===== src/rtl/pipeline_pkg.sv =====
// Shared encodings for the RV32I pipeline hazard controller.
// Latency: n/a (types, constants and a pure helper function only).
// Backpressure: n/a.
package pipeline_pkg;

  localparam int REG_W = 5;

  // Forwarding mux selects for the E-stage ALU operands
  localparam logic [1:0] FWD_RF = 2'b00;  // register file value
  localparam logic [1:0] FWD_W  = 2'b01;  // ResultW
  localparam logic [1:0] FWD_M  = 2'b10;  // ALUResultM

  // resultSrc encoding that marks a load
  localparam logic [1:0] RES_LOAD = 2'b01;

  // Data-memory wait FSM states
  typedef enum logic [1:0] {
    ST_RUN      = 2'd0,
    ST_MEM_WAIT = 2'd1,
    ST_FAULT    = 2'd2
  } mem_state_e;

  // Per-stage hold/bubble controls
  typedef struct packed {
    logic stallF;
    logic stallD;
    logic stallE;
    logic stallM;
    logic flushD;
    logic flushE;
    logic flushW;
  } hz_ctrl_t;

  // Operand bypass select: the younger M result beats W; x0 never forwards
  function automatic logic [1:0] fwd_sel(input logic [REG_W-1:0] rs,
                                         input logic [REG_W-1:0] rd_m,
                                         input logic             wr_m,
                                         input logic [REG_W-1:0] rd_w,
                                         input logic             wr_w);
    logic [1:0] sel;
    sel = FWD_RF;
    if (wr_m && (rd_m != '0) && (rd_m == rs)) begin
      sel = FWD_M;
    end else if (wr_w && (rd_w != '0) && (rd_w == rs)) begin
      sel = FWD_W;
    end
    return sel;
  endfunction

endpackage


===== src/rtl/pipeline_hazard_ctrl_if.sv =====
// Signal bundle between the pipeline datapath and the hazard controller.
// Latency: n/a (wires only).
// Backpressure: dmemReadyM is the memory's completion handshake for dmemReqM.
interface pipeline_hazard_ctrl_if #(
  parameter int unsigned PERF_W = 32
);
  import pipeline_pkg::*;

  logic [REG_W-1:0]  rs1D;
  logic [REG_W-1:0]  rs2D;
  logic [REG_W-1:0]  rs1E;
  logic [REG_W-1:0]  rs2E;
  logic [REG_W-1:0]  rdE;
  logic [1:0]        resultSrcE;
  logic              pcSrcE;
  logic [REG_W-1:0]  rdM;
  logic              regWriteM;
  logic              memAccessM;
  logic [REG_W-1:0]  rdW;
  logic              regWriteW;
  logic              dmemReadyM;

  logic              dmemReqM;
  logic [1:0]        forwardAE;
  logic [1:0]        forwardBE;
  logic              stallF;
  logic              stallD;
  logic              stallE;
  logic              stallM;
  logic              flushD;
  logic              flushE;
  logic              flushW;
  logic              memFault;
  logic [PERF_W-1:0] stallCycles;

  // Datapath side: supplies stage info, consumes controls
  modport master (
    output rs1D, rs2D, rs1E, rs2E, rdE, resultSrcE, pcSrcE,
           rdM, regWriteM, memAccessM, rdW, regWriteW, dmemReadyM,
    input  dmemReqM, forwardAE, forwardBE, stallF, stallD, stallE, stallM,
           flushD, flushE, flushW, memFault, stallCycles
  );

  // Hazard controller side
  modport slave (
    input  rs1D, rs2D, rs1E, rs2E, rdE, resultSrcE, pcSrcE,
           rdM, regWriteM, memAccessM, rdW, regWriteW, dmemReadyM,
    output dmemReqM, forwardAE, forwardBE, stallF, stallD, stallE, stallM,
           flushD, flushE, flushW, memFault, stallCycles
  );

endinterface


===== src/rtl/mem_wait_fsm.sv =====
// Freezes the pipeline while a data-memory access in M is outstanding; times out to a sticky fault.
// Latency: memStall/dmemReqM are combinational from state and inputs; state advances each clk.
// Backpressure: waits on dmemReadyM for up to MEM_TIMEOUT MEM_WAIT cycles, then stalls forever.
module mem_wait_fsm #(
  parameter int unsigned MEM_TIMEOUT = 16
) (
  input  logic clk,
  input  logic rst,
  input  logic memAccessM,
  input  logic dmemReadyM,
  output logic memStall,
  output logic dmemReqM,
  output logic memFault
);
  import pipeline_pkg::*;

  localparam logic [7:0] TIMEOUT_C = 8'(MEM_TIMEOUT);

  mem_state_e state_q, state_d;
  logic [7:0] wait_cnt_q, wait_cnt_d;

  // State and wait-counter registers; reset drops straight back to RUN
  always_ff @(posedge clk or posedge rst) begin
    if (rst) begin
      state_q    <= ST_RUN;
      wait_cnt_q <= 8'd0;
    end else begin
      state_q    <= state_d;
      wait_cnt_q <= wait_cnt_d;
    end
  end

  // Next state, request and stall decode
  always_comb begin
    state_d    = state_q;
    wait_cnt_d = wait_cnt_q;
    memStall   = 1'b0;
    dmemReqM   = 1'b0;
    unique case (state_q)
      ST_RUN: begin
        dmemReqM = memAccessM;
        // A ready-in-the-same-cycle access completes without a stall
        if (memAccessM && !dmemReadyM) begin
          memStall   = 1'b1;
          state_d    = ST_MEM_WAIT;
          wait_cnt_d = 8'd1;
        end
      end
      ST_MEM_WAIT: begin
        // M is frozen, so the request is held regardless of memAccessM
        dmemReqM = 1'b1;
        if (dmemReadyM) begin
          state_d    = ST_RUN;
          wait_cnt_d = 8'd0;
        end else begin
          memStall = 1'b1;
          if (wait_cnt_q == TIMEOUT_C) begin
            state_d = ST_FAULT;
          end else begin
            wait_cnt_d = wait_cnt_q + 8'd1;
          end
        end
      end
      ST_FAULT: begin
        memStall = 1'b1;
      end
      default: begin
        state_d    = ST_RUN;
        wait_cnt_d = 8'd0;
      end
    endcase
  end

  assign memFault = (state_q == ST_FAULT);

endmodule


===== src/rtl/pipeline_hazard_ctrl.sv =====
// Forwarding, load-use, control-hazard and memory-wait stall scheduling for the 5-stage pipeline.
// Latency: all controls combinational; only the memory FSM and stall counter are registered.
// Backpressure: a pending data-memory access freezes F..M and bubbles W until dmemReadyM.
module pipeline_hazard_ctrl #(
  parameter int unsigned MEM_TIMEOUT = 16,
  parameter int unsigned PERF_W      = 32
) (
  input  logic                   clk,
  input  logic                   rst,
  pipeline_hazard_ctrl_if.slave  hz
);
  import pipeline_pkg::*;

  logic              mem_stall;
  logic              load_use;
  hz_ctrl_t          ctrl;
  logic [PERF_W-1:0] stall_cnt_q;

  mem_wait_fsm #(
    .MEM_TIMEOUT (MEM_TIMEOUT)
  ) u_mem_wait_fsm (
    .clk        (clk),
    .rst        (rst),
    .memAccessM (hz.memAccessM),
    .dmemReadyM (hz.dmemReadyM),
    .memStall   (mem_stall),
    .dmemReqM   (hz.dmemReqM),
    .memFault   (hz.memFault)
  );

  assign hz.forwardAE = fwd_sel(hz.rs1E, hz.rdM, hz.regWriteM, hz.rdW, hz.regWriteW);
  assign hz.forwardBE = fwd_sel(hz.rs2E, hz.rdM, hz.regWriteM, hz.rdW, hz.regWriteW);

  // Stall/flush priority: memory freeze > redirect > load-use bubble
  always_comb begin
    ctrl     = '0;
    load_use = 1'b0;
    if (mem_stall) begin
      // Everything holds; a pending redirect stays in E and fires on release
      ctrl.stallF = 1'b1;
      ctrl.stallD = 1'b1;
      ctrl.stallE = 1'b1;
      ctrl.stallM = 1'b1;
      ctrl.flushW = 1'b1;
    end else begin
      load_use = (hz.resultSrcE == RES_LOAD) && (hz.rdE != '0) &&
                 ((hz.rdE == hz.rs1D) || (hz.rdE == hz.rs2D));
      if (hz.pcSrcE) begin
        // Redirect kills the dependent instruction anyway, so F must load the new PC
        ctrl.flushD = 1'b1;
        ctrl.flushE = 1'b1;
      end else if (load_use) begin
        ctrl.stallF = 1'b1;
        ctrl.stallD = 1'b1;
        ctrl.flushE = 1'b1;
      end
    end
  end

  assign hz.stallF = ctrl.stallF;
  assign hz.stallD = ctrl.stallD;
  assign hz.stallE = ctrl.stallE;
  assign hz.stallM = ctrl.stallM;
  assign hz.flushD = ctrl.flushD;
  assign hz.flushE = ctrl.flushE;
  assign hz.flushW = ctrl.flushW;

  // Saturating count of cycles in which fetch is held
  always_ff @(posedge clk or posedge rst) begin
    if (rst) begin
      stall_cnt_q <= '0;
    end else if (ctrl.stallF && (stall_cnt_q != '1)) begin
      stall_cnt_q <= stall_cnt_q + PERF_W'(1);
    end
  end

  assign hz.stallCycles = stall_cnt_q;

endmodule

===== src/flat_wrapper.sv =====
// flat-port wrapper written by rule: the top's interface ports become plain ports
module pipeline_hazard_ctrl_flat import pipeline_pkg::*;
#(
  parameter int unsigned MEM_TIMEOUT = 16,
  parameter int unsigned PERF_W      = 32
)
  (clk, rst, hz_rs1D, hz_rs2D, hz_rs1E, hz_rs2E, hz_rdE, hz_resultSrcE, hz_pcSrcE, hz_rdM, hz_regWriteM, hz_memAccessM, hz_rdW, hz_regWriteW, hz_dmemReadyM, hz_dmemReqM, hz_forwardAE, hz_forwardBE, hz_stallF, hz_stallD, hz_stallE, hz_stallM, hz_flushD, hz_flushE, hz_flushW, hz_memFault, hz_stallCycles);
  pipeline_hazard_ctrl_if #(.PERF_W(PERF_W)) hz_i ();
  input  logic clk;
  input  logic rst;
  input wire logic [$bits(hz_i.rs1D)-1:0] hz_rs1D;
  input wire logic [$bits(hz_i.rs2D)-1:0] hz_rs2D;
  input wire logic [$bits(hz_i.rs1E)-1:0] hz_rs1E;
  input wire logic [$bits(hz_i.rs2E)-1:0] hz_rs2E;
  input wire logic [$bits(hz_i.rdE)-1:0] hz_rdE;
  input wire logic [$bits(hz_i.resultSrcE)-1:0] hz_resultSrcE;
  input wire logic [$bits(hz_i.pcSrcE)-1:0] hz_pcSrcE;
  input wire logic [$bits(hz_i.rdM)-1:0] hz_rdM;
  input wire logic [$bits(hz_i.regWriteM)-1:0] hz_regWriteM;
  input wire logic [$bits(hz_i.memAccessM)-1:0] hz_memAccessM;
  input wire logic [$bits(hz_i.rdW)-1:0] hz_rdW;
  input wire logic [$bits(hz_i.regWriteW)-1:0] hz_regWriteW;
  input wire logic [$bits(hz_i.dmemReadyM)-1:0] hz_dmemReadyM;
  output wire logic [$bits(hz_i.dmemReqM)-1:0] hz_dmemReqM;
  output wire logic [$bits(hz_i.forwardAE)-1:0] hz_forwardAE;
  output wire logic [$bits(hz_i.forwardBE)-1:0] hz_forwardBE;
  output wire logic [$bits(hz_i.stallF)-1:0] hz_stallF;
  output wire logic [$bits(hz_i.stallD)-1:0] hz_stallD;
  output wire logic [$bits(hz_i.stallE)-1:0] hz_stallE;
  output wire logic [$bits(hz_i.stallM)-1:0] hz_stallM;
  output wire logic [$bits(hz_i.flushD)-1:0] hz_flushD;
  output wire logic [$bits(hz_i.flushE)-1:0] hz_flushE;
  output wire logic [$bits(hz_i.flushW)-1:0] hz_flushW;
  output wire logic [$bits(hz_i.memFault)-1:0] hz_memFault;
  output wire logic [$bits(hz_i.stallCycles)-1:0] hz_stallCycles;
  assign hz_i.rs1D = hz_rs1D;
  assign hz_i.rs2D = hz_rs2D;
  assign hz_i.rs1E = hz_rs1E;
  assign hz_i.rs2E = hz_rs2E;
  assign hz_i.rdE = hz_rdE;
  assign hz_i.resultSrcE = hz_resultSrcE;
  assign hz_i.pcSrcE = hz_pcSrcE;
  assign hz_i.rdM = hz_rdM;
  assign hz_i.regWriteM = hz_regWriteM;
  assign hz_i.memAccessM = hz_memAccessM;
  assign hz_i.rdW = hz_rdW;
  assign hz_i.regWriteW = hz_regWriteW;
  assign hz_i.dmemReadyM = hz_dmemReadyM;
  assign hz_dmemReqM = hz_i.dmemReqM;
  assign hz_forwardAE = hz_i.forwardAE;
  assign hz_forwardBE = hz_i.forwardBE;
  assign hz_stallF = hz_i.stallF;
  assign hz_stallD = hz_i.stallD;
  assign hz_stallE = hz_i.stallE;
  assign hz_stallM = hz_i.stallM;
  assign hz_flushD = hz_i.flushD;
  assign hz_flushE = hz_i.flushE;
  assign hz_flushW = hz_i.flushW;
  assign hz_memFault = hz_i.memFault;
  assign hz_stallCycles = hz_i.stallCycles;
  pipeline_hazard_ctrl #(.MEM_TIMEOUT(MEM_TIMEOUT), .PERF_W(PERF_W)) u_core (.clk(clk), .rst(rst), .hz(hz_i));
endmodule

===== config.mk =====
export PLATFORM = asap7
export DESIGN_NAME = pipeline_hazard_ctrl_flat
export DESIGN_NICKNAME = d
export VERILOG_FILES = /design/src/rtl/pipeline_pkg.sv /design/src/rtl/pipeline_hazard_ctrl_if.sv /design/src/rtl/mem_wait_fsm.sv /design/src/rtl/pipeline_hazard_ctrl.sv /design/src/flat_wrapper.sv
export SDC_FILE = /design/constraint.sdc
export NUM_CORES = 1
export LEC_CHECK = 0
export BUFFER_PORTS_ARGS = -buffer_cell BUFx2_ASAP7_75t_R
export CORE_ASPECT_RATIO = 0.6
export CORE_UTILIZATION = 48
export CORNER = BC
export CTS_BUF_LIST = BUFx16f_ASAP7_75t_R
export DETAILED_ROUTE_END_ITERATION = 6
export GPL_TIMING_DRIVEN = 0
export PLACE_DENSITY_LB_ADDON = 0.08
export SLEW_MARGIN = 15
export SYNTH_ARGS = -nofsm -noshare
export SYNTH_HDL_FRONTEND = slang
export SYNTH_SLANG_ARGS = --single-unit

===== constraint.sdc =====
# times in ps, capacitances in fF
create_clock -name clk -period 260 [get_ports clk]
set_clock_uncertainty 20 [all_clocks]
set_input_delay 13 -clock clk [delete_from_list [all_inputs] [get_ports clk]]
set_output_delay 13 -clock clk [all_outputs]
set_load 2 [all_outputs]

===== asap7_excerpts/config.mk =====
# Excerpt of asap7/config.mk
# A value set with ?= is a default, which the design's own settings replace.
export DONT_USE_CELLS          = *x1p*_ASAP7* *xp*_ASAP7*
export DONT_USE_CELLS          += SDF* ICG*
export IO_PLACER_H             ?= M4
export IO_PLACER_V             ?= M5
export MIN_ROUTING_LAYER       ?= M2
export MIN_CLK_ROUTING_LAYER   ?= M4
export MAX_ROUTING_LAYER       ?= M7

===== asap7_excerpts/tech.lef =====
# Excerpt of asap7/lef/asap7_tech_1x_201209.lef
LAYER M2
  TYPE ROUTING ;
  DIRECTION HORIZONTAL ;
  WIDTH 0.018 ;
  PITCH 0.045 0.036 ;
END M2
LAYER M3
  TYPE ROUTING ;
  DIRECTION VERTICAL ;
  PITCH 0.036 ;
  WIDTH 0.018 ;
END M3
LAYER M4
  TYPE ROUTING ;
  DIRECTION HORIZONTAL ;
  PITCH 0.048 ;
  WIDTH 0.024 ;
END M4
LAYER M5
  TYPE ROUTING ;
  DIRECTION VERTICAL ;
  PITCH 0.048 ;
  WIDTH 0.024 ;
END M5
LAYER M6
  TYPE ROUTING ;
  DIRECTION HORIZONTAL ;
  PITCH 0.064 ;
  WIDTH 0.032 ;
END M6
LAYER M7
  TYPE ROUTING ;
  DIRECTION VERTICAL ;
  PITCH 0.064 ;
  WIDTH 0.032 ;
  TYPE ROUTING ;
  DIRECTION VERTICAL ;
END M7
# Excerpt of asap7/lef/asap7sc7p5t_28_R_1x_220121a.lef
SITE asap7sc7p5t
  CLASS CORE ;
  SIZE 0.054 BY 0.270 ;
END asap7sc7p5t

===== asap7_excerpts/setRC.tcl =====
# Excerpt of asap7/setRC.tcl
# kohm/um and fF/um, for estimates until the routed wires are extracted.
set_layer_rc -layer M2 -resistance 4.62311E-02 -capacitance 1.84542E-01
set_layer_rc -layer M3 -resistance 3.63251E-02 -capacitance 1.53955E-01
set_layer_rc -layer M4 -resistance 2.03083E-02 -capacitance 1.89434E-01
set_layer_rc -layer M5 -resistance 1.93005E-02 -capacitance 1.71593E-01
set_layer_rc -layer M6 -resistance 1.18619E-02 -capacitance 1.76146E-01
set_layer_rc -layer M7 -resistance 1.25311E-02 -capacitance 1.47030E-01
set_wire_rc -signal -resistance 3.23151E-02 -capacitance 1.73323E-01
set_wire_rc -clock -resistance 5.13971E-02 -capacitance 1.44549E-01

===== asap7_excerpts/cells.lib =====
/* Parts of the Liberty data used for synthesis and timing (excerpt, values as in the source). It
   holds, for a selection of cell families, the type with the most total area after synthesis of run
   1. Some cells of the worst setup path after layout of run 1 are included. Some of that path's
   arcs have their delay table, with only the index points near the path's slews and loads. Where
   several tables fit an arc's edges, the slowest sets its delay; tables that set no delay on this
   path are left out. Further tables are examples, with their first few index points only. All files
   have the units and conditions of the first. Other cells, attributes and tables are omitted. */
/* asap7/lib/NLDM/asap7sc7p5t_AO_RVT_FF_nldm_211120.lib.gz */
library (asap7sc7p5t_AO_RVT_FF_nldm_211120) {
  delay_model : table_lookup;
  capacitive_load_unit (1,ff);
  leakage_power_unit : "1pW";
  time_unit : "1ps";
  voltage_unit : "1V";
  nom_temperature : 0;
  nom_voltage : 0.77;
  operating_conditions (PVT_0P77V_0C) {
    process : 1;
    temperature : 0;
    voltage : 0.77;
  }
  lu_table_template (delay_template_7x7_x1) {
    variable_1 : input_net_transition;
    variable_2 : total_output_net_capacitance;
  }
  cell (AO22x1_ASAP7_75t_R) {
    area : 0.13122;
    pin (Y) {
      direction : output;
      function : "(A1 * A2) + (B1 * B2)";
      timing () {
        related_pin : "A1";
        timing_sense : positive_unate;
        timing_type : combinational;
        when : "(A2 * !B1 * B2)";
        cell_rise (delay_template_7x7_x1) {
          index_1 ("10, 20");
          index_2 ("1.44, 2.88, 5.76");
          values ( \
            "19.2882, 23.6446, 31.5661", \
            "21.1485, 25.5112, 33.4414" \
          );
        }
      }
    }
    pin (A1) {
      direction : input;
      capacitance : 0.415121;
    }
    pin (A2) {
      direction : input;
      capacitance : 0.451093;
    }
    pin (B1) {
      direction : input;
      capacitance : 0.439486;
    }
    pin (B2) {
      direction : input;
      capacitance : 0.466129;
    }
  }
}
/* asap7/lib/NLDM/asap7sc7p5t_INVBUF_RVT_FF_nldm_220122.lib.gz */
library (asap7sc7p5t_INVBUF_RVT_FF_nldm_211120) {
  lu_table_template (delay_template_7x7_x1) {
    variable_1 : input_net_transition;
    variable_2 : total_output_net_capacitance;
  }
  cell (BUFx3_ASAP7_75t_R) {
    area : 0.08748;
    pin (Y) {
      direction : output;
      function : "A";
      timing () {
        related_pin : "A";
        timing_sense : positive_unate;
        timing_type : combinational;
        cell_rise (delay_template_7x7_x1) {
          index_1 ("10, 20, 40");
          index_2 ("2.88, 5.76, 11.52");
          values ( \
            "14.7776, 17.6644, 22.9715", \
            "17.495, 20.3944, 25.6585", \
            "21.1285, 24.0605, 29.4169" \
          );
        }
      }
    }
    pin (A) {
      direction : input;
      capacitance : 0.693513;
    }
  }
  cell (INVx1_ASAP7_75t_R) {
    area : 0.04374;
    leakage_power () {
      value : 32.6162;
    }
    pin (Y) {
      direction : output;
      function : "!A";
    }
    pin (A) {
      direction : input;
      capacitance : 0.683716;
    }
  }
}
/* asap7/lib/NLDM/asap7sc7p5t_SIMPLE_RVT_FF_nldm_211120.lib.gz */
library (asap7sc7p5t_SIMPLE_RVT_FF_nldm_250407) {
  lu_table_template (delay_template_7x7) {
    variable_1 : input_net_transition;
    variable_2 : total_output_net_capacitance;
  }
  power_lut_template (power_template_7x7) {
    variable_1 : input_transition_time;
    variable_2 : total_output_net_capacitance;
  }
  cell (NOR3x1_ASAP7_75t_R) {
    area : 0.16038;
    pin (Y) {
      direction : output;
      function : "(!A * !B * !C)";
      timing () {
        related_pin : "B";
        timing_sense : negative_unate;
        timing_type : combinational;
        cell_rise (delay_template_7x7) {
          index_1 ("10, 20, 40");
          index_2 ("0.72, 1.44, 2.88");
          values ( \
            "9.44048, 11.4086, 15.2188", \
            "11.0296, 13.3781, 17.5859", \
            "13.156, 16.0531, 21.0276" \
          );
        }
      }
    }
    pin (A) {
      direction : input;
      capacitance : 1.43523;
    }
    pin (B) {
      direction : input;
      capacitance : 1.39649;
    }
    pin (C) {
      direction : input;
      capacitance : 1.3572;
    }
  }
  cell (OR3x2_ASAP7_75t_R) {
    area : 0.10206;
    pin (Y) {
      direction : output;
      function : "(A) + (B) + (C)";
      timing () {
        related_pin : "A";
        timing_sense : positive_unate;
        timing_type : combinational;
        cell_fall (delay_template_7x7) {
          index_1 ("20, 40");
          index_2 ("2.88, 5.76, 11.52");
          values ( \
            "29.7121, 34.4338, 42.3575", \
            "35.246, 39.9826, 47.9098" \
          );
        }
      }
    }
    pin (A) {
      direction : input;
      capacitance : 0.654571;
    }
    pin (B) {
      direction : input;
      capacitance : 0.613134;
    }
    pin (C) {
      direction : input;
      capacitance : 0.643408;
    }
  }
  cell (OR5x2_ASAP7_75t_R) {
    area : 0.13122;
    pin (Y) {
      direction : output;
      function : "(A) + (B) + (C) + (D) + (E)";
      timing () {
        related_pin : "E";
        timing_sense : positive_unate;
        timing_type : combinational;
        cell_fall (delay_template_7x7) {
          index_1 ("20, 40");
          index_2 ("2.88, 5.76, 11.52");
          values ( \
            "44.6497, 50.3752, 59.6173", \
            "47.094, 52.8211, 62.0677" \
          );
        }
      }
    }
    pin (A) {
      direction : input;
      capacitance : 0.567263;
    }
    pin (B) {
      direction : input;
      capacitance : 0.522543;
    }
    pin (C) {
      direction : input;
      capacitance : 0.520554;
    }
    pin (D) {
      direction : input;
      capacitance : 0.52043;
    }
    pin (E) {
      direction : input;
      capacitance : 0.562403;
    }
  }
  cell (XNOR2x2_ASAP7_75t_R) {
    area : 0.16038;
    cell_leakage_power : 154.365;
    leakage_power () {
      value : 154.365;
    }
    pin (Y) {
      direction : output;
      function : "(A * B) + (!A * !B)";
      timing () {
        related_pin : "B";
        timing_sense : non_unate;
        timing_type : combinational;
        cell_rise (delay_template_7x7) {
          index_1 ("10, 20, 40");
          index_2 ("1.44, 2.88");
          values ( \
            "21.748, 24.0141", \
            "24.3823, 26.647", \
            "27.984, 30.251" \
          );
        }
      }
      internal_power () {
        related_pin : "B";
        rise_power (power_template_7x7) {
          index_1 ("5, 10, 20");
          index_2 ("1.44, 2.88, 5.76");
          values ( \
            "1.28126, 1.30148, 1.31864", \
            "1.26902, 1.28803, 1.30624", \
            "1.2616, 1.28099, 1.29937" \
          );
        }
      }
    }
    pin (A) {
      direction : input;
      capacitance : 1.08224;
    }
    pin (B) {
      direction : input;
      capacitance : 1.01434;
    }
  }
}
/* asap7/lib/NLDM/asap7sc7p5t_SEQ_RVT_FF_nldm_220123.lib */
library (asap7sc7p5t_SEQ_RVT_FF_nldm_220123) {
  lu_table_template (delay_template_7x7) {
    variable_1 : input_net_transition;
    variable_2 : total_output_net_capacitance;
  }
  power_lut_template (passive_power_template_7x1) {
    variable_1 : input_transition_time;
  }
  cell (DFFASRHQNx1_ASAP7_75t_R) {
    area : 0.37908;
    leakage_power () {
      value : 190.671;
    }
    pin (QN) {
      direction : output;
      function : "IQN";
      timing () {
        related_pin : "CLK";
        timing_sense : non_unate;
        timing_type : rising_edge;
        cell_fall (delay_template_7x7) {
          index_1 ("5, 10, 20");
          index_2 ("0.72, 1.44, 2.88");
          values ( \
            "36.5224, 40.4407, 46.7566", \
            "38.0546, 41.9779, 48.2945", \
            "40.8568, 44.7739, 51.0991" \
          );
        }
      }
    }
    pin (CLK) {
      direction : input;
      capacitance : 0.503152;
      internal_power () {
        when : "(!D * !RESETN * !SETN * !QN)";
        rise_power (passive_power_template_7x1) {
          index_1 ("5, 10, 20");
          values ( \
            "0.3345, 0.32966, 0.324972" \
          );
        }
      }
    }
    pin (D) {
      direction : input;
      capacitance : 0.623429;
    }
    pin (RESETN) {
      direction : input;
      capacitance : 0.802909;
    }
    pin (SETN) {
      direction : input;
      capacitance : 1.16446;
    }
    ff (IQN,IQNN) {
      clear : "!SETN";
      clocked_on : "CLK";
      next_state : "!D";
      preset : "!RESETN";
    }
  }
}

### After elaboration in Yosys (flattened, before gate mapping)

Cells that the tools add are included.

| operators by class | value |
|---|---|
| muxes and demuxes | 25 |
| reduce and logical (&&, ||, !) cells | 18 |
| add/sub/neg operators | 2 |
| bitwise gates (word level) | 1 |
| eq/ne operators | 14 |

Operators by type and width:

| operator | number |
|---|---|
| $add 32x1->32 const B | 1 |
| $ne 32x32->1 const B | 1 |
| $eq 5x5->1 | 6 |
| $mux 8 | 3 |
| $pmux 8 s3 | 1 |
| $mux 2 | 10 |
| $reduce_bool 5->1 | 3 |
| $logic_and 1x1->1 | 10 |
| $add 8x1->8 const B | 1 |
| $eq 8x5->1 const B | 1 |
| $mux 1 | 8 |
| $ne 3x3->1 const B | 2 |
| $pmux 2 s3 | 1 |
| $reduce_and 3->1 | 2 |
| $eq 2x1->1 const B | 2 |
| $pmux 1 s3 | 1 |
| $eq 2x2->1 const B | 1 |
| $logic_not 2->1 | 1 |
| $ne 2x2->1 const B | 1 |
| $pmux 1 s2 | 1 |
| $logic_not 1->1 | 1 |
| $logic_or 1x1->1 | 1 |
| $not 1->1 | 1 |

| word-level totals | value |
|---|---|
| output and inout port bits | 45 |
| input port bits | 44 |
| word-level logic and storage cells | 63 |
| register bits | 42 |

### Logic depth before layout (Yosys ltp)

Gate-level depths: netlist of run 1.

| depth | value |
|---|---|
| word-level depth | 7 |
| gate-level depth with buffers | 7 |
| depth with buffers taken out | 6 |

### Hierarchy

A second synthesis of run 1 with hierarchy kept.

| second synthesis, totals | value |
|---|---|
| cell total of the unflattened synthesis | 288 |
| area total of the unflattened synthesis | 41.611 um^2 |

By module, submodules not included:

| module | times used | area an instance (um^2) | cells each | seq. area each (um^2) |
|---|---|---|---|---|
| pipeline_hazard_ctrl | 1 | 32.747 | 222 | 12.131 |
| mem_wait_fsm | 1 | 8.865 | 66 | 3.791 |

### Least setup slack after synthesis of run 1

OpenSTA, ideal clock, no wires.

| timing path | value |
|---|---|
| path type | register to register |
| from | register u_core.stall_cnt_q[1] (netlist: u_core.hz.stallCycles[1]) |
| to | register u_core.stall_cnt_q[30] (netlist: u_core.hz.stallCycles[30]) |
| path buffers | 1 |
| setup time | 5.2 ps |
| arrival | 239.6 ps |
| data required time | 234.8 ps |
| path slack | -4.8 ps |
| cell stages (with the launch flop) | 8 |
| period minus slack after synthesis | 264.8 ps |
| cell sequence | DFFASRHQNx1 -> OR5x2 -> OR3x2 -> OR3x1 -> BUFx6f -> OR4x1 -> OR4x1 -> OA21x2 |

| between the ends | value |
|---|---|
| word-level cells in the longest chain between the ends | 2 |
| elaborated cells on any way between the ends | 3 |
| classes of those cells | add/sub (1); eq/ne (1); reduce/logical (1) |

RTL lines:

| item | RTL line | RTL |
|---|---|---|
| start, declared | pipeline_hazard_ctrl.sv:17 | `logic [PERF_W-1:0] stall_cnt_q;` |
| start signal, assigned | pipeline_hazard_ctrl.sv:73 | `stall_cnt_q <= stall_cnt_q + PERF_W'(1);` |
| parallel branches: the longest is 2 deep, another holds $add 32x1->32 | -- |  |

Several ways; the timed one is not identified.
A chain may end at the register's enable or synchronous reset.

### Worst setup path in the final report of run 1

| timing path | value |
|---|---|
| from | register u_core.stall_cnt_q[1] (netlist: u_core.hz.stallCycles[1]) |
| to | register u_core.stall_cnt_q[12] (netlist: u_core.hz.stallCycles[12]) |

The elaborated chain is that of the path after synthesis.

### The excerpt's cells in the synthesized netlist of run 1

Cells by type:

| library cell | number | area (um^2) |
|---|---|---|
| DFFASRHQNx1 | 42 | 15.921 |
| XNOR2x2 | 42 | 6.736 |
| INVx1 | 45 | 1.968 |
| NOR3x1 | 3 | 0.481 |
| OR3x2 | 2 | 0.204 |
| AO22x1 | 1 | 0.131 |
| OR5x2 | 1 | 0.131 |
| other types (23) | 136 | 14.216 |
| total | 272 | 39.789 |

### Worst setup path after layout of run 1, arc by arc

Loads are pin plus wire capacitance. Wire resistance can move a delay away from a plain table lookup.

| start of the path | value |
|---|---|
| path type | register to register |
| launch clock arrival | 31.8 ps |

Arc by arc:

| library cell | arc | edge in and out | wire delay to the input (ps) | slew at the input (ps) | load capacitance (fF) | arc delay (ps) |
|---|---|---|---|---|---|---|
| DFFASRHQNx1 | CLK -> QN | rise -> fall | 0.0 | 8.5 | 1.68 | 42.5 |
| OR5x2 | E -> Y | fall -> fall | 0.2 | 20.7 | 4.43 | 47.6 |
| OR3x2 | A -> Y | fall -> fall | 0.7 | 23.2 | 3.08 | 30.8 |
| NOR3x1 | B -> Y | fall -> rise | 0.3 | 14.7 | 0.89 | 10.7 |
| AO22x1 | A1 -> Y | rise -> rise | 0.1 | 14.8 | 3.30 | 25.5 |
| BUFx3 | A -> Y | rise -> rise | 0.3 | 24.3 | 8.28 | 23.0 |
| OR5x1 | E -> Y | rise -> rise | 1.4 | 21.3 | 1.05 | 20.6 |
| XNOR2x2 | B -> Y | rise -> rise | 0.1 | 10.1 | 0.67 | 20.5 |

| end of the path | value |
|---|---|
| arrival | 256.0 ps |
| data required time | 257.8 ps |
| path slack | 1.7 ps |

==> results_dict.tcl, run 1 <==
set metrics [dict create \
    internal_power_w 0.000517 \
    avgSynthCellArea_um2 0.146 \
    slew_viol_final 0 \
    post_drt_wl_per_cell_um 1.76 \
    pwr-share-clk 0.373 \
    drive_gt1_frac 0.471 \
    p_sw_frac 0.299 \
    cpLargestDelayFamily "simple AND/OR/NAND/NOR gates" \
    cp.arrival_ps 256 \
    synthArstFlopShare 1.00 \
    drtPass1Iterations 2 \
    p_per_area_nw_per_um2 13900 \
    clk_pin_slew_ps 9 \
    overflow 0 \
    hold_path.class "input pin to async pin" \
    setup_ws_ps 1.74 \
    status "finished, violations left" \
    synth_seq_area_share 0.400 \
    dp.cells 451 \
    crit_path_max_incr_delay_ps 48 \
    track_usage 0.0834 \
    initial_core_util 0.503 \
    cts_tree "done" \
    m3WireLength_um 353 \
    cts_root_buf "BUFx16f" \
    die-area_um2 124 \
    syn-cell-area_um2 39.8 \
    fin_nets 469 \
    setup_tns_ps 0 \
    vias 3062 \
    place_congestion 0.529 \
    m4_length_um 80 \
    critPathKind "register to register" \
    cts-htree-levels 2 \
    syn_inst 272 \
    layout_common_cells "BUFx2, INVx1, XNOR2x2, DFFASRHQNx1, TIEHIx1" \
    fin_worst_hold_slack_ps -0.962 \
    p_comb_frac 0.311 \
    cts_sinks 42 \
    rsz0062_at_grt "true" \
    rr_worst_depth 7 \
    antenna_cells 0 \
    end_kind "register" \
    slowest_stage "OR5x2" \
    die_h_um 9.05 \
    route.detailed.drc 0 \
    crit_fanout 10 \
    ios 89 \
    area_delta_synth_final_pct 33.1 \
    grt_max_degree 43 \
    rows 25 \
    synth_seq_cells 42 \
    path_buf_inv 1 \
    viasPerCell 6.45 \
    final_cells 475 \
    min_period_over_period 0.993 \
    port_buffers 88 \
    critPathLaunchType "register" \
    drv_cap 0 \
    cp_cell_sequence "OR5x2, OR3x2, NOR3x1, AO22x1, BUFx3, OR5x1, XNOR2x2" \
    peakVddDrop_mv 5.02 \
    p_switching_w 0.000221 \
    violations "negative hold slack" \
    coreArea_um2 79.1 \
    first_global_vias 2861 \
    worst_pin_slew_ps 69.1 \
    leakage_nw 31.9 \
    wl_m2_um 342 \
    drt_first_iter_violations 105 \
    drt-total-wl_um 836 \
    min_period_ps 258 \
    clockBufferDepth 2 \
    clock.fmax_mhz 3870 \
    place_ws_ps -18.3 \
    max_slew_margin 0.784 \
    final_antenna_net_count 0 \
    worstPathRequired_ps 258 \
    nFillCells 449 \
    synthDistinctLibCells 30 \
    synth_top_flop_cell "DFFASRHQNx1" \
    seq_power_share 0.316 \
    final_common_cell "BUFx2" \
    die_x_um 13.8 \
    finalHoldViolations 5 \
    insertion_delay_ps 32 \
    ys_warn_count 1 \
    final-setup-viol-count 0 \
    numCtsBuffers 5 \
    dp_hpwl_um 652 \
    cp.depth 7 \
    grt_pass1_wl_um 1330 \
]
-- state kept, by name (all words and copies together), names as in the netlist --
signal	cells
u_core.hz.stallCycles	32
u_core.u_mem_wait_fsm.state_q	2
u_core.u_mem_wait_fsm.wait_cnt_q	8
-- Yosys cell counts, drive strengths merged, types with 4 or more instances --
library cell,number,area [um2]
NOR2,8,0.700
XNOR2,42,6.74
OR5,12,1.41
OAI21,7,0.816
BUF,7,0.583
AO21,8,0.700
XOR2,13,2.08
OA21,5,0.510
OR3,18,1.60
OR4,18,1.87
NAND2,4,0.350
AND2,10,0.875
AND4,4,0.408
OR2,5,0.467
AOI21,4,0.467
AND3,9,0.787
DFFASRHQN,42,15.9
INV,45,1.97
-- worst paths after layout --
check                                                           start                                               to  slack (ps)
worst max-delay path             u_core.hz.stallCycles[1]$_DFFE_PP0P_            u_core.hz.stallCycles[12]$_DFFE_PP0P_           2
worst min-delay path                                              rst            u_core.hz.stallCycles[27]$_DFFE_PP0P_          -1
worst max register to register   u_core.hz.stallCycles[1]$_DFFE_PP0P_            u_core.hz.stallCycles[12]$_DFFE_PP0P_           2
worst min register to register  u_core.hz.stallCycles[31]$_DFFE_PP0P_            u_core.hz.stallCycles[31]$_DFFE_PP0P_          21
max in group asynchronous                                         rst  u_core.u_mem_wait_fsm.wait_cnt_q[1]$_DFFE_PP0P_         165
min in group clk                                     hz_resultSrcE[0]            u_core.hz.stallCycles[31]$_DFFE_PP0P_           7
-- kinds of logic after synthesis --
| kind of cell | after synthesis | synth area share |
|---|---|---|
| compound gates | 27 | 0.0751 |
| buf+inv | 52 | 0.0641 |
| simple gates | 95 | 0.238 |
| xor+xnor | 55 | 0.222 |
| flops | 42 | 0.400 |
| other cells | 1 | 0.00110 |
-- cell type report --
| cell class | count | area (um2) | area share |
|---|---|---|---|
| clock inverters | 2 | 0.131 | 0.00248 |
| clock buffers | 5 | 1.60 | 0.0303 |
| tie cells | 42 | 1.84 | 0.0347 |
| multi-input cells | 177 | 21.3 | 0.402 |
| repair buffers | 105 | 8.05 | 0.152 |
| well taps | 50 | 1.46 | 0.0275 |
| plain buffers | 7 | 0.714 | 0.0135 |
| flip-flops and latches | 42 | 15.9 | 0.301 |
| inverters | 45 | 1.97 | 0.0372 |
-- per-layer routing --
metal	track usage	up-vias	share of wire
M7	0	-	0
M6	0	0	0
M5	0.0404	0	0.071
M4	0.0267	72	0.096
M3	0.140	221	0.42
M2	0.205	1594	0.41
M1	-	1175	-
-- worst reg2reg max path, delay by kind of cell, from the launching register on --
family                    cells  stage delay (ps)
buffers and inverters         1               23
DFF                           1               43
xor gates and xnor gates      1               21
AOI/OAI and AO/OA             1               26
and+or+nand+nor               4              112
-- stage by stage --
stage                     cell area [um2]  total power, W  utilization
after global placement               49.5        0.000443        0.626
after detailed placement             49.5        0.000445        0.626
after global routing                 53.0        0.000758        0.669
after floorplan                      41.6        0.000384            -
after CTS                            52.2        0.000737        0.660
final                                53.0        0.000739        0.669
-- power by group through the flow --
stage               registers [W]  clock network, W  logic [W]
floorplan                0.000242                 0   0.000142
global placement         0.000245                 0   0.000198
detailed placement       0.000245                 0   0.000200
CTS                      0.000234          0.000277   0.000226
global route             0.000235          0.000285   0.000239
finish                   0.000233          0.000276   0.000229
-- timing repair --
item	CTS	global route
endpoints found under the setup margin	32	12
setup buffers	7	2
cloned	0	0
endpoints found under the hold margin	1	8
hold buffers	4	2
resized for setup	2	2
pin swaps	2	3
No activity file was read; power rests on OpenSTA's default activity.
==> inputs of run 2 (changes only) <==
--- a/config.mk
+++ b/config.mk
@@ -7,7 +7,7 @@
 export LEC_CHECK = 0
 export BUFFER_PORTS_ARGS = -buffer_cell BUFx2_ASAP7_75t_R
 export CORE_ASPECT_RATIO = 0.6
-export CORE_UTILIZATION = 48
+export CORE_UTILIZATION = 40
 export CORNER = BC
 export CTS_BUF_LIST = BUFx16f_ASAP7_75t_R
 export DETAILED_ROUTE_END_ITERATION = 6
@@ -17,3 +17,4 @@
 export SYNTH_ARGS = -nofsm -noshare
 export SYNTH_HDL_FRONTEND = slang
 export SYNTH_SLANG_ARGS = --single-unit
+export TNS_END_PERCENT = 5
==> results_dict.tcl, run 2 (synthesis results as in run 1) <==
set metrics [dict create \
    finalHoldViolations 0 \
    die-area_um2 145 \
    clock.fmax_mhz 3950 \
    final_cells 485 \
    critPathLaunchType "register" \
    largest_reg_flops 32 \
    clockBufferDepth 2 \
    fin_nets 472 \
    status "completed" \
    route.detailed.drc 0 \
    peakVddDrop_mv 4.11 \
    port_buffers 88 \
    drive_gt1_frac 0.478 \
    initial_core_util 0.411 \
    slew_viol_final 0 \
    insertion_delay_ps 32 \
    grt_pass1_wl_um 1350 \
    rows 28 \
    place_area_um2 49.6 \
    post_drt_wl_per_cell_um 1.73 \
    min_period_over_period 0.973 \
    vias 3006 \
    drv_cap 0 \
    die_h_um 9.73 \
    grt_max_degree 43 \
    path_buf_inv 2 \
    cts-htree-levels 2 \
    max_slew_margin 0.874 \
    cpMostUsedCell "OR5x1" \
    dp.cells 457 \
    ios 89 \
    cpLargestDelayFamily "simple AND/OR/NAND/NOR gates" \
    end_kind "register" \
    first_global_vias 2794 \
    drt-total-wl_um 837 \
    cts_root_buf "BUFx16f" \
    drtPass1Iterations 3 \
    slowest_stage "DFFASRHQNx1" \
    clk_pin_slew_ps 9 \
    drt_first_iter_violations 64 \
    fin_area_um2 53.6 \
    cp_cell_sequence "OR5x1, OR5x1, INVx1, AO22x2, BUFx4f, NOR3x1, XNOR2x2" \
    layout_common_cells "BUFx2, INVx1, XNOR2x2, DFFASRHQNx1, TIEHIx1" \
    leakage_nw 32.4 \
    overflow 0 \
    cts_sinks 42 \
    rsz0062_at_grt "true" \
    worstPathRequired_ps 257 \
    area_delta_synth_final_pct 34.7 \
    post-route-util 0.554 \
    place_congestion 0.552 \
    cts_tree "done" \
    p_per_area_nw_per_um2 14100 \
    crit_fanout 10 \
    track_usage 0.0713 \
    die_x_um 14.9 \
    antenna_cells 0 \
    final-setup-viol-count 0 \
    final_common_cell "BUFx2" \
    dp_hpwl_um 654 \
    coreArea_um2 96.8 \
    cp.arrival_ps 250 \
    crit_path_max_incr_delay_ps 47 \
    numCtsBuffers 5 \
    worst_pin_slew_ps 40.2 \
    viasPerCell 6.20 \
    fin_worst_hold_slack_ps 5.41 \
    critPathKind "register to register" \
    hold_path.class "input pin to register" \
    final_antenna_net_count 0 \
    min_period_ps 253 \
]
-- run 2: changes by cell type in the layout (fill, tap and decap cells not counted), sizes merged --
cell,change
BUF,+3
INV,+1
-- run 2: worst register-to-register path, stage delays in order, from the launching register on --
cell and delay (ps):
DFFASRHQNx1 47, OR5x1 44, OR5x1 35, INVx1 7
AO22x2 21, BUFx4f 20, NOR3x1 19, XNOR2x2 24
-- run 2: path summary, 6_finish.rpt --
kind,start,endpoint,slack [ps],cells past startpoint
min,hz_resultSrcE[0],u_core.hz.stallCycles[31]$_DFFE_PP0P_,5,5
min in group asynchronous,rst,u_core.u_mem_wait_fsm.wait_cnt_q[0]$_DFFE_PP0P_,8,5
min reg2reg,u_core.hz.stallCycles[31]$_DFFE_PP0P_,u_core.hz.stallCycles[31]$_DFFE_PP0P_,20,1
max in group asynchronous,rst,u_core.hz.stallCycles[25]$_DFFE_PP0P_,191,5
max reg2reg,u_core.hz.stallCycles[25]$_DFFE_PP0P_,u_core.hz.stallCycles[22]$_DFFE_PP0P_,7,7
max,u_core.hz.stallCycles[25]$_DFFE_PP0P_,u_core.hz.stallCycles[22]$_DFFE_PP0P_,7,7
-- run 2: per-layer routing --
metal	wire length [um]	vias to the layer above	global-route usage
M1	-	1182	-
M2	399	1576	0.186
M3	303	204	0.106
M4	103	44	0.0415
M5	32	0	0.0220
M6	0	0	0
M7	0	-	0
-- run 2: cell type report --
cell class | instances | area [um2]
fill | 563 | 43.2
buffer | 7 | 0.744
inverter | 45 | 1.97
timing repair buffer | 108 | 8.35
sequential | 42 | 15.9
tie | 42 | 1.84
clock buffer | 5 | 1.60
multi-input combinational | 177 | 21.3
clock inverter | 3 | 0.248
tap | 56 | 1.63
-- run 2: power breakdown --
part | switching (W) | leakage (nW) | total (W) | internal (W)
logic | 0.000102 | 25.9 | 0.000231 | 0.000129
registers | 0.0000215 | 4.69 | 0.000234 | 0.000212
clock network | 0.000108 | 1.81 | 0.000290 | 0.000182
total | 0.000232 | 32.4 | 0.000754 | 0.000523
-- run 2: repair_timing --
item / 4_1_cts / 5_1_grt
hold buffers: 4 / 3
endpoints found under the setup margin: 32 / 19
endpoints found under the hold margin: 1 / 6
setup buffers: 6 / 5
pin swaps: 1 / 3
gates resized for setup: 3 / 3
-- run 2: through the flow --
step | setup WS, ps | setup TNS [ps] | total power (W)
2_1_floorplan | -3.50 | -15.4 | 0.000383
3_3_place_gp | -21.1 | -397 | 0.000445
3_5_place_dp | -21.8 | -423 | 0.000446
4_1_cts | -0.178 | -0.178 | 0.000753
5_1_grt | -0.168 | -0.168 | 0.000779
6_report | 7.04 | 0 | 0.000754
==> inputs of run 3 (changes only) <==
--- a/config.mk
+++ b/config.mk
@@ -7,6 +7,7 @@
 export LEC_CHECK = 0
 export BUFFER_PORTS_ARGS = -buffer_cell BUFx2_ASAP7_75t_R
 export CORE_ASPECT_RATIO = 0.6
+export CORE_MARGIN = 1.2
 export CORE_UTILIZATION = 40
 export CORNER = BC
 export CTS_BUF_LIST = BUFx16f_ASAP7_75t_R
==> results_dict.tcl, run 3 (synthesis results as in run 1) <==
set metrics [dict create \
    p_switching_w 0.000220 \
    port_buffers 88 \
    rows 28 \
    final_antenna_net_count 0 \
    leakage_nw 31.8 \
    nFillCells 546 \
    antenna_cells 0 \
    cts-htree-levels 2 \
    worstPathRequired_ps 258 \
    layout_common_cells "BUFx2, INVx1, XNOR2x2, DFFASRHQNx1, TIEHIx1" \
    peakVddDrop_mv 4.36 \
    first_global_vias 2811 \
    final-setup-viol-count 0 \
    drt-total-wl_um 848 \
    clock.fmax_mhz 3890 \
    cp.arrival_ps 256 \
    track_usage 0.0683 \
    status "completed" \
    setup_ws_ps 2.65 \
    coreArea_um2 96.8 \
    cp_cell_sequence "OR5x2, OR3x2, OR3x1, BUFx6f, BUFx3, OR3x1, XNOR2x2" \
    grtUsagem4 0.0397 \
    grt_pass1_wl_um 1330 \
    initial_core_util 0.411 \
    grt-busiest-layer "M2" \
    use_m3 0.106 \
    numCtsBuffers 5 \
    p_comb_frac 0.308 \
    crit_fanout 8 \
    power_w 0.000737 \
    post-route-util 0.547 \
    min_period_ps 257 \
    cts_root_buf "BUFx16f" \
    drtPass1Iterations 3 \
    min_period_over_period 0.990 \
    drt_first_iter_violations 55 \
    fin_worst_hold_slack_ps 3.71 \
    cpMostUsedCell "OR3x1" \
    register_area_um2 15.9 \
    drv_cap 0 \
    pwr-share-clk 0.375 \
    drive_gt1_frac 0.472 \
    slew_viol_final 0 \
    seq_power_share 0.317 \
    post_drt_wl_per_cell_um 1.77 \
    max_slew_margin 0.568 \
    vias 2973 \
    crit_path_max_incr_delay_ps 46 \
    finalHoldViolations 0 \
    insertion_delay_ps 33 \
    slowest_stage "OR5x2" \
    die_h_um 10.1 \
    final_common_cell "BUFx2" \
    cts_tree "done" \
    critPathKind "register to register" \
    setup_tns_ps 0 \
    area_delta_synth_final_pct 32.9 \
    grt_max_degree 43 \
    multi_input_area_um2 21.3 \
    viasPerCell 6.19 \
    cts_sinks 42 \
    largest_reg_flops 32 \
    overflow 0 \
    fin_nets 467 \
    dp_hpwl_um 670 \
    place_congestion 0.563 \
    end_kind "register" \
    p_sw_frac 0.299 \
    clk_pin_slew_ps 9 \
    clockBufferDepth 2 \
    place_ws_ps -21.7 \
    p_per_area_nw_per_um2 13900 \
    critPathLaunchType "register" \
    rsz0062_at_grt "true" \
    die-area_um2 155 \
    ios 89 \
    route.detailed.drc 0 \
    internal_power_w 0.000517 \
    use_m2 0.171 \
    worst_pin_slew_ps 138 \
    hold_path.class "input pin to async pin" \
    die_x_um 15.3 \
]
-- run 3: power by group through the flow --
stage	sequential [W]	clock, W	combinational (W)
after floorplan	0.000242	0	0.000142
after global placement	0.000247	0	0.000199
after detailed placement	0.000246	0	0.000200
after CTS	0.000234	0.000281	0.000228
after global routing	0.000235	0.000288	0.000239
final	0.000234	0.000276	0.000227
-- run 3: final timing paths --
| path | start | end | slack, ps | cells past startpoint |
|---|---|---|---|---|
| min in group clk | hz_resultSrcE[0] | u_core.hz.stallCycles[31]$_DFFE_PP0P_ | 5 | 5 |
| max in group asynchronous | rst | u_core.hz.stallCycles[15]$_DFFE_PP0P_ | 188 | 3 |
| hold reg to reg | u_core.hz.stallCycles[31]$_DFFE_PP0P_ | u_core.hz.stallCycles[31]$_DFFE_PP0P_ | 20 | 1 |
| setup reg to reg | u_core.hz.stallCycles[4]$_DFFE_PP0P_ | u_core.hz.stallCycles[24]$_DFFE_PP0P_ | 3 | 7 |
| setup / recovery | u_core.hz.stallCycles[4]$_DFFE_PP0P_ | u_core.hz.stallCycles[24]$_DFFE_PP0P_ | 3 | 7 |
| hold / removal | rst | u_core.u_mem_wait_fsm.wait_cnt_q[4]$_DFFE_PP0P_ | 4 | 3 |
-- run 3: timing repair --
action	in CTS	in global routing
endpoints found under the hold margin	1	5
endpoints found under the setup margin	32	14
setup buffers	5	5
pin swaps	3	6
hold buffers	4	1
resized for setup	8	0
-- run 3: stage by stage --
stage | instances | cell area [um2]
6_report | 480 | 52.9
5_1_grt | 480 | 52.9
4_1_cts | 474 | 52.4
3_5_place_dp | 457 | 49.6
3_3_place_gp | 457 | 49.6
2_1_floorplan | 313 | 41.6
-- run 3: cell type report --
type / count / share of cell area
tie cells: 42 / 0.0347
inverters: 45 / 0.0375
clock buffers: 5 / 0.0303
flip-flops and latches: 42 / 0.301
well taps: 56 / 0.0309
repair buffers: 103 / 0.145
clock inverters: 3 / 0.00303
multi-input cells: 177 / 0.403
plain buffers: 7 / 0.0152
-- run 3: per-layer routing --
metal  routed length (um)  up-vias  part of all wire
M1                      -     1172                 -
M2                    386     1582              0.46
M3                    316      172              0.37
M4                    107       47              0.13
M5                     37        0             0.044
M6                      0        0                 0
M7                      0        -                 0
-- run 3: worst max-delay path: cells and delay by family, from the launching register on --
family	cells	cell delay, ps
xor gates and xnor gates	1	21
buffers and inverters	2	29
DFF	1	42
and+or+nand+nor	4	128
